### src/rtl/bcd_to_bin.sv
// Sequential eight-digit packed-BCD to binary converter, one digit per cycle, MSD first.
// Digits above 9 are still accumulated, and they raise the err flag that is returned with the result.
module bcd_to_bin (
  input  logic        clk,
  input  logic        rst,
  input  logic        start,
  input  logic [31:0] bcd_in,
  output logic        busy,
  output logic        done,
  output logic [31:0] bin_out,
  output logic        err,
  output logic [1:0]  state_dbg
);

  localparam logic [1:0] IDLE = 2'd0;
  localparam logic [1:0] CONV = 2'd1;
  localparam logic [1:0] FIN  = 2'd2;

  logic [1:0]  state;
  logic [31:0] shreg;
  logic [31:0] acc;
  logic        err_acc;
  logic [2:0]  cnt;

  logic [3:0]  digit;
  logic [31:0] acc_next;
  logic        err_next;

  // acc*10 as two shifts and an add; any overflow wraps modulo 2^32.
  always_comb begin
    digit    = shreg[31:28];
    acc_next = (acc << 3) + (acc << 1) + {28'd0, digit};
    err_next = err_acc | (digit > 4'd9);
  end

  always_ff @(posedge clk) begin
    if (rst) begin
      state   <= IDLE;
      shreg   <= '0;
      acc     <= '0;
      err_acc <= 1'b0;
      cnt     <= '0;
      bin_out <= '0;
      err     <= 1'b0;
    end else begin
      case (state)
        IDLE, FIN: begin
          if (start) begin
            shreg   <= bcd_in;
            acc     <= '0;
            err_acc <= 1'b0;
            cnt     <= 3'd7;
            state   <= CONV;
          end else begin
            state   <= IDLE;
          end
        end
        CONV: begin
          acc     <= acc_next;
          err_acc <= err_next;
          shreg   <= shreg << 4;
          cnt     <= cnt - 3'd1;
          // The last digit is folded straight into the visible result on entry to FIN.
          if (cnt == 3'd0) begin
            bin_out <= acc_next;
            err     <= err_next;
            state   <= FIN;
          end
        end
        default: state <= IDLE;
      endcase
    end
  end

  assign busy      = (state == CONV);
  assign done      = (state == FIN);
  assign state_dbg = state;

endmodule

### config.mk
export PLATFORM = ihp-sg13g2
export DESIGN_NAME = bcd_to_bin
export DESIGN_NICKNAME = d
export VERILOG_FILES = /design/src/rtl/bcd_to_bin.sv
export SDC_FILE = /design/constraint.sdc
export NUM_CORES = 1
export LEC_CHECK = 0
export ABC_CLOCK_PERIOD_IN_PS = 2100
export BUFFER_PORTS_ARGS = -buffer_cell sg13g2_buf_1
export CAP_MARGIN = 25
export CORE_ASPECT_RATIO = 1.25
export CORE_MARGIN = 20
export CORE_UTILIZATION = 63
export CTS_BUF_LIST = sg13g2_buf_4
export DETAILED_ROUTE_END_ITERATION = 6
export PLACE_DENSITY_LB_ADDON = 0.2
export SLEW_MARGIN = 20
export SYNTH_ARGS = -nofsm -noshare
export SYNTH_HDL_FRONTEND = slang
export SYNTH_SLANG_ARGS = --single-unit
### constraint.sdc
create_clock -name clk -period 2.1 [get_ports clk]
set_input_delay 0.21 -clock clk [delete_from_list [all_inputs] [get_ports clk]]
set_output_delay 0.21 -clock clk [all_outputs]
set_load 0.05 [all_outputs]
## Word-level counts from Yosys, hierarchy flattened

Index checks and enable logic that the tools add are counted.

| storage, ports and cells | value |
|---|---|
| logic and storage cells | 33 |
| register bits | 102 |
| output and inout port bits | 37 |

| cells by class | value |
|---|---|
| magnitude comparators | 1 |
| muxes and demuxes | 11 |
| reductions and logical operators | 6 |
| bitwise gates (word level) | 1 |
| add/subtract/negate cells | 3 |
| eq/ne operators | 4 |

Operator list:

| cell | count |
|---|---|
| case mux 32 bit (2 select lines) | 1 |
| case mux 31 bit (2 select lines) | 1 |
| adder 32 bit | 1 |
| adder 32 x 4 -> 32 bit | 1 |
| 2-to-1 mux 32 bit | 1 |
| 2-to-1 mux 31 bit | 1 |
| case mux 3 bit (2 select lines) | 1 |
| > comparator 4 bit, second input constant | 1 |
| case mux 2 bit (2 select lines) | 1 |
| AND reduction 2 bit | 2 |
| logical NOT 3 bit | 1 |
| 2-to-1 mux 3 bit | 1 |
| subtractor 3 x 1 -> 3 bit, second input constant | 1 |
| == test 2 x 1 -> 1 bit, second input constant | 1 |
| == test 2 bit, second input constant | 1 |
| logical NOT 2 bit | 1 |
| 2-to-1 mux 1 bit | 2 |
| 2-to-1 mux 2 bit | 1 |
| != test 2 x 1 -> 1 bit, second input constant | 1 |
| != test 2 bit, second input constant | 1 |
| case mux 1 bit (2 select lines) | 1 |
| nonzero test 2 bit | 1 |
| OR reduction 2 bit | 1 |
| OR 1 bit | 1 |

## Longest topological paths before layout

| logic depth | value |
|---|---|
| depth after elaboration | 4 |
| depth in mapped cells | 16 |
| mapped depth without buffers | 13 |

## Least setup slack after synthesis

Ideal clock, no wire load.

| timing path | value |
|---|---|
| path kind | register -> register |
| from | register acc[19] |
| to | register acc[30] |
| data required time | 1.961 ns |
| cell stages (with the launch flop) | 16 |
| slack | 0.160 ns |
| arrival | 1.801 ns |
| path through | dfrbpq_1 > buf_8 > xor2_1 > nand2_2 > o21ai_1 > a22oi_1 > or3_1 > nor3_2 > a21oi_2 > o21ai_1 > a21oi_2 > o21ai_1 > a221oi_1 > buf_4 > a21o_2 > a221oi_1 |

| between the ends | value |
|---|---|
| word-level cells in the longest chain between the ends | 3 |

Ends and longest elaborated chain:

| element | line | RTL |
|---|---|---|
| start: declaration | 21 | `logic [31:0] acc;` |
| start signal: assignment | 59 | `acc <= acc_next;` |
| adder 32 bit | 32 | `acc_next = (acc << 3) + (acc << 1) + {28'd0, digit};` |
| adder 32 x 4 -> 32 bit | 32 |  |
| case mux 31 bit (2 select lines) | 46 | `case (state)` |

No other way between the ends.
A chain may end at the register's enable or synchronous reset.

## Worst setup path after layout

| timing path | value |
|---|---|
| from | register acc[2] |
| to | register bin_out[28] |

| between the ends | value |
|---|---|
| word-level cells in the longest chain between the ends | 2 |

Ends and longest elaborated chain:

| element | line | RTL |
|---|---|---|
| adder 32 bit | 32 |  |
| adder 32 x 4 -> 32 bit | 32 |  |
| end signal: assignment | 65 | `bin_out <= acc_next;` |
| end: declaration | 10 | `output logic [31:0] bin_out,` |

No other way between the ends.

==> metrics.md <==
| Metric | Value |
|---|---|
| Metal2 wire length | 17100 um |
| Final #Nets | 1559 |
| Cts hold-fix bufs | 0 |
| Startpoint Class | register |
| CP Buf/Inv Count | 3 |
| Setup ws final | -0.0233 ns |
| Core Util, Final | 0.763 |
| GRT Total Usage | 0.113 |
| Final setup fails | 2 |
| Placed cell area | 17100 sq um |
| Pre-CTS setup slack | -0.0562 ns |
| Crit. path cell count | 16 |
| CP cell instances | o21ai_1 > nand2_2 > xor2_1 > mux2_1 > nand3_1 > nand3b_1 > a21oi_2 > o21ai_1 > a21oi_2 > buf_2 > a21oi_2 > a221oi_1 > buf_2 > buf_1 > nor4_2 > or3_1 |
| Die width | 179 um |
| Worst vdd ir | 5.01 mV |
| GR Overflow Total | 0 |
| Main synth FF type | dfrbpq_1 |
| Synth warn | 1 |
| Synth Area per Inst | 12.8 sq um |
| Initial antenna violation count | 0 |
| Total power density per cell area | 214 nW/um^2 |
| Worst-path fanout max | 7 |
| CTS root buffer | buf_4 |
| DR WL Metal4 | 2430 um |
| Largest net degree at the start of global routing | 17 |
| Dominant cells by area after synthesis | dfrbpq_1, a21oi_1, nand2_1 |
| Critical path capture point type | register |
| TritonCTS clock tree | done |
| Worst endpoint required time | 2.29 ns |
| Via-to-Cell Ratio | 5.99 |
| Leak | 422 nW |
| Final ANT Viol Nets | 0 |
| Detailed placer's ending HPWL | 25600 um |
| Final worst clock skew | 0.0160 ns |
| Worst-Skew Late Latency | 0.31 ns |
| Core box area | 23500 sq um |
| Worst-margin pin slew | 0.336 ns |
| Period utilization | 1.01 |
| Max cap viols | 0 |
| DIE HEIGHT | 214 um |
| Final Wtd Congestion | 0.536 |
| Tap cells | 0 |
| Starting density of the core | 0.646 |
| Final slew viol count | 0 |
| Vias | 9176 |
| Hold/Removal Path Class | primary input to register |
| Max-fanout violation count | 1 |
| Design area | 17900 sq um |
| Clk buf depth | 2 |
| CP arrival | 2.31 ns |
| Number of library cell types mapped by synthesis | 39 |
| Max_slew headroom | 0.866 |
| RSZ-0062 raised after global routing | true |
| First-pass GRT wire length | 51400 um |
| Post-layout min period | 2.12 ns |
| Yosys top cell by area | dfrbpq_1 |
| Fmax | 471 MHz |
| CP top delay family | compound AO/OA/AOI/OAI gates |
| Mapped cell area | 15200 sq um |
| Flops & latches, synth | 102 |
| Share of layout cells above drive strength 1 | 0.0783 |
| Setup TNS | -0.0336 ns |
| DR iter-0 viols | 754 |
| Largest stage delay, worst path | 0.23 ns |
| Num CTS Buffers | 17 |
| Vias in the first global route | 8471 |
| Die area | 38200 sq um |
| Failing checks | fanout limit, setup timing |
| # diodes | 0 |
| Worst hold path depth | 3 |
| DRT Wirelength | 32400 um |
| IO Port Bufs | 71 |
| Area Growth Syn to Fin | 18.1% |
| CP most frequent cell | a21oi_2 |
| Drt drc | 0 |
| Final hold vios | 0 |
| Reg2Reg Depth | 16 |
| Wire per inst | 21.2 um |
| Top cell type's share of synthesized area | 0.329 |
| Post-synthesis sequential area ratio | 0.329 |
| Most frequent cells in the layout | buf_1, nand2_1, a21oi_1 |
| Status | complete, but fails checks |
| Router iterations before antenna repair | 5 |
| CP max-delay cell | dfrbpq_2 |
| Clock-pin slew on the worst setup and hold paths | 0.05 ns |
| Cells after synthesis | 1184 |
| Leading cell type in the layout, fill and taps excluded | buf_1 |
| Hold slack | 0.110 ns |
| WL Metal3 | 12900 um |
| H-Tree Depth | 4 |
| CTS sink cnt | 102 |
| Setup CP Type | register to register |
| I/O pins | 72 |
| Site Rows | 45 |
==> cell usage after synthesis (all sizes together) (20+ instances only) <==
| cell type | n |
|---|---|
| or2 | 20 |
| a21oi | 155 |
| nor2 | 123 |
| nor3 | 31 |
| inv | 39 |
| nor2b | 20 |
| buf | 118 |
| and2 | 20 |
| nand2b | 20 |
| dfrbpq | 102 |
| nand2 | 181 |
| o21ai | 92 |
| nand3 | 35 |
| a22oi | 58 |
| xnor2 | 63 |
| xor2 | 21 |
==> per-stage QoR <==
stage	total power [mW]	cells
5_1_grt	3.97	1532
3_3_place_gp	3.08	1468
2_1_floorplan	2.98	1285
6_report	3.83	1532
4_1_cts	3.84	1499
3_5_place_dp	3.09	1468
==> state kept, by name, summed over array words and instances, names as in the netlist <==
register	cells
acc	31
err	1
cnt	3
err_acc	1
bin_out	32
shreg	32
state_dbg	2
==> worst register-to-register path, stage by stage, from the launching register on <==
cell and delay, ns:
dfrbpq_2 0.23, o21ai_1 0.16, nand2_2 0.11, xor2_1 0.12, mux2_1 0.18, nand3_1 0.06
nand3b_1 0.18, a21oi_2 0.15, o21ai_1 0.12, a21oi_2 0.10, buf_2 0.10, a21oi_2 0.03
a221oi_1 0.09, buf_2 0.13, buf_1 0.08, nor4_2 0.03, or3_1 0.14
==> metal layers <==
metal | global-route usage | part of all wire
Metal2 | 0.304 | 0.53
Metal4 | 0.00472 | 0.075
Metal3 | 0.159 | 0.40
Metal5 | 0 | 0
==> final timing paths <==
| kind | start | to | slack [ns] |
|---|---|---|---|
| max | acc[2] | bin_out[28] | -0.02 |
| min | bcd_in[3] | shreg[3] | 0.11 |
| max reg2reg | acc[2] | bin_out[28] | -0.02 |
| min reg2reg | bin_out[17] | bin_out[17] | 0.30 |
==> report_power, final <==
part,internal [mW],switching (mW)
logic,0.108,0.235
clock network,0.311,0.458
registers,2.69,0.0269
==> logic make-up after synthesis <==
logic type / Yosys count / synth area share
DFF: 102 / 0.329
other: 1 / 0.000478
xor gates and xnor gates: 84 / 0.0803
muxes: 4 / 0.00478
buffers and inverters: 157 / 0.0914
and+or+nand+nor: 501 / 0.277
AOI/OAI and AO/OA: 335 / 0.217
==> timing repair <==
item,CTS,global route
setup buffers,4,33
resized for setup,20,40
pin swaps,7,46
endpoints found under the setup margin,11,22
==> layout make-up <==
class / instances / area [sq um]
Tie cell: 102 / 740
Timing Repair Buffer: 338 / 2720
Inverter: 39 / 220
Multi-Input combinational cell: 924 / 8920
Clock inverter: 10 / 54.4
Sequential cell: 102 / 5030
Fill cell: 1154 / 5580
Clock buffer: 17 / 247
Note: power is estimated with default switching activity, not from simulation.
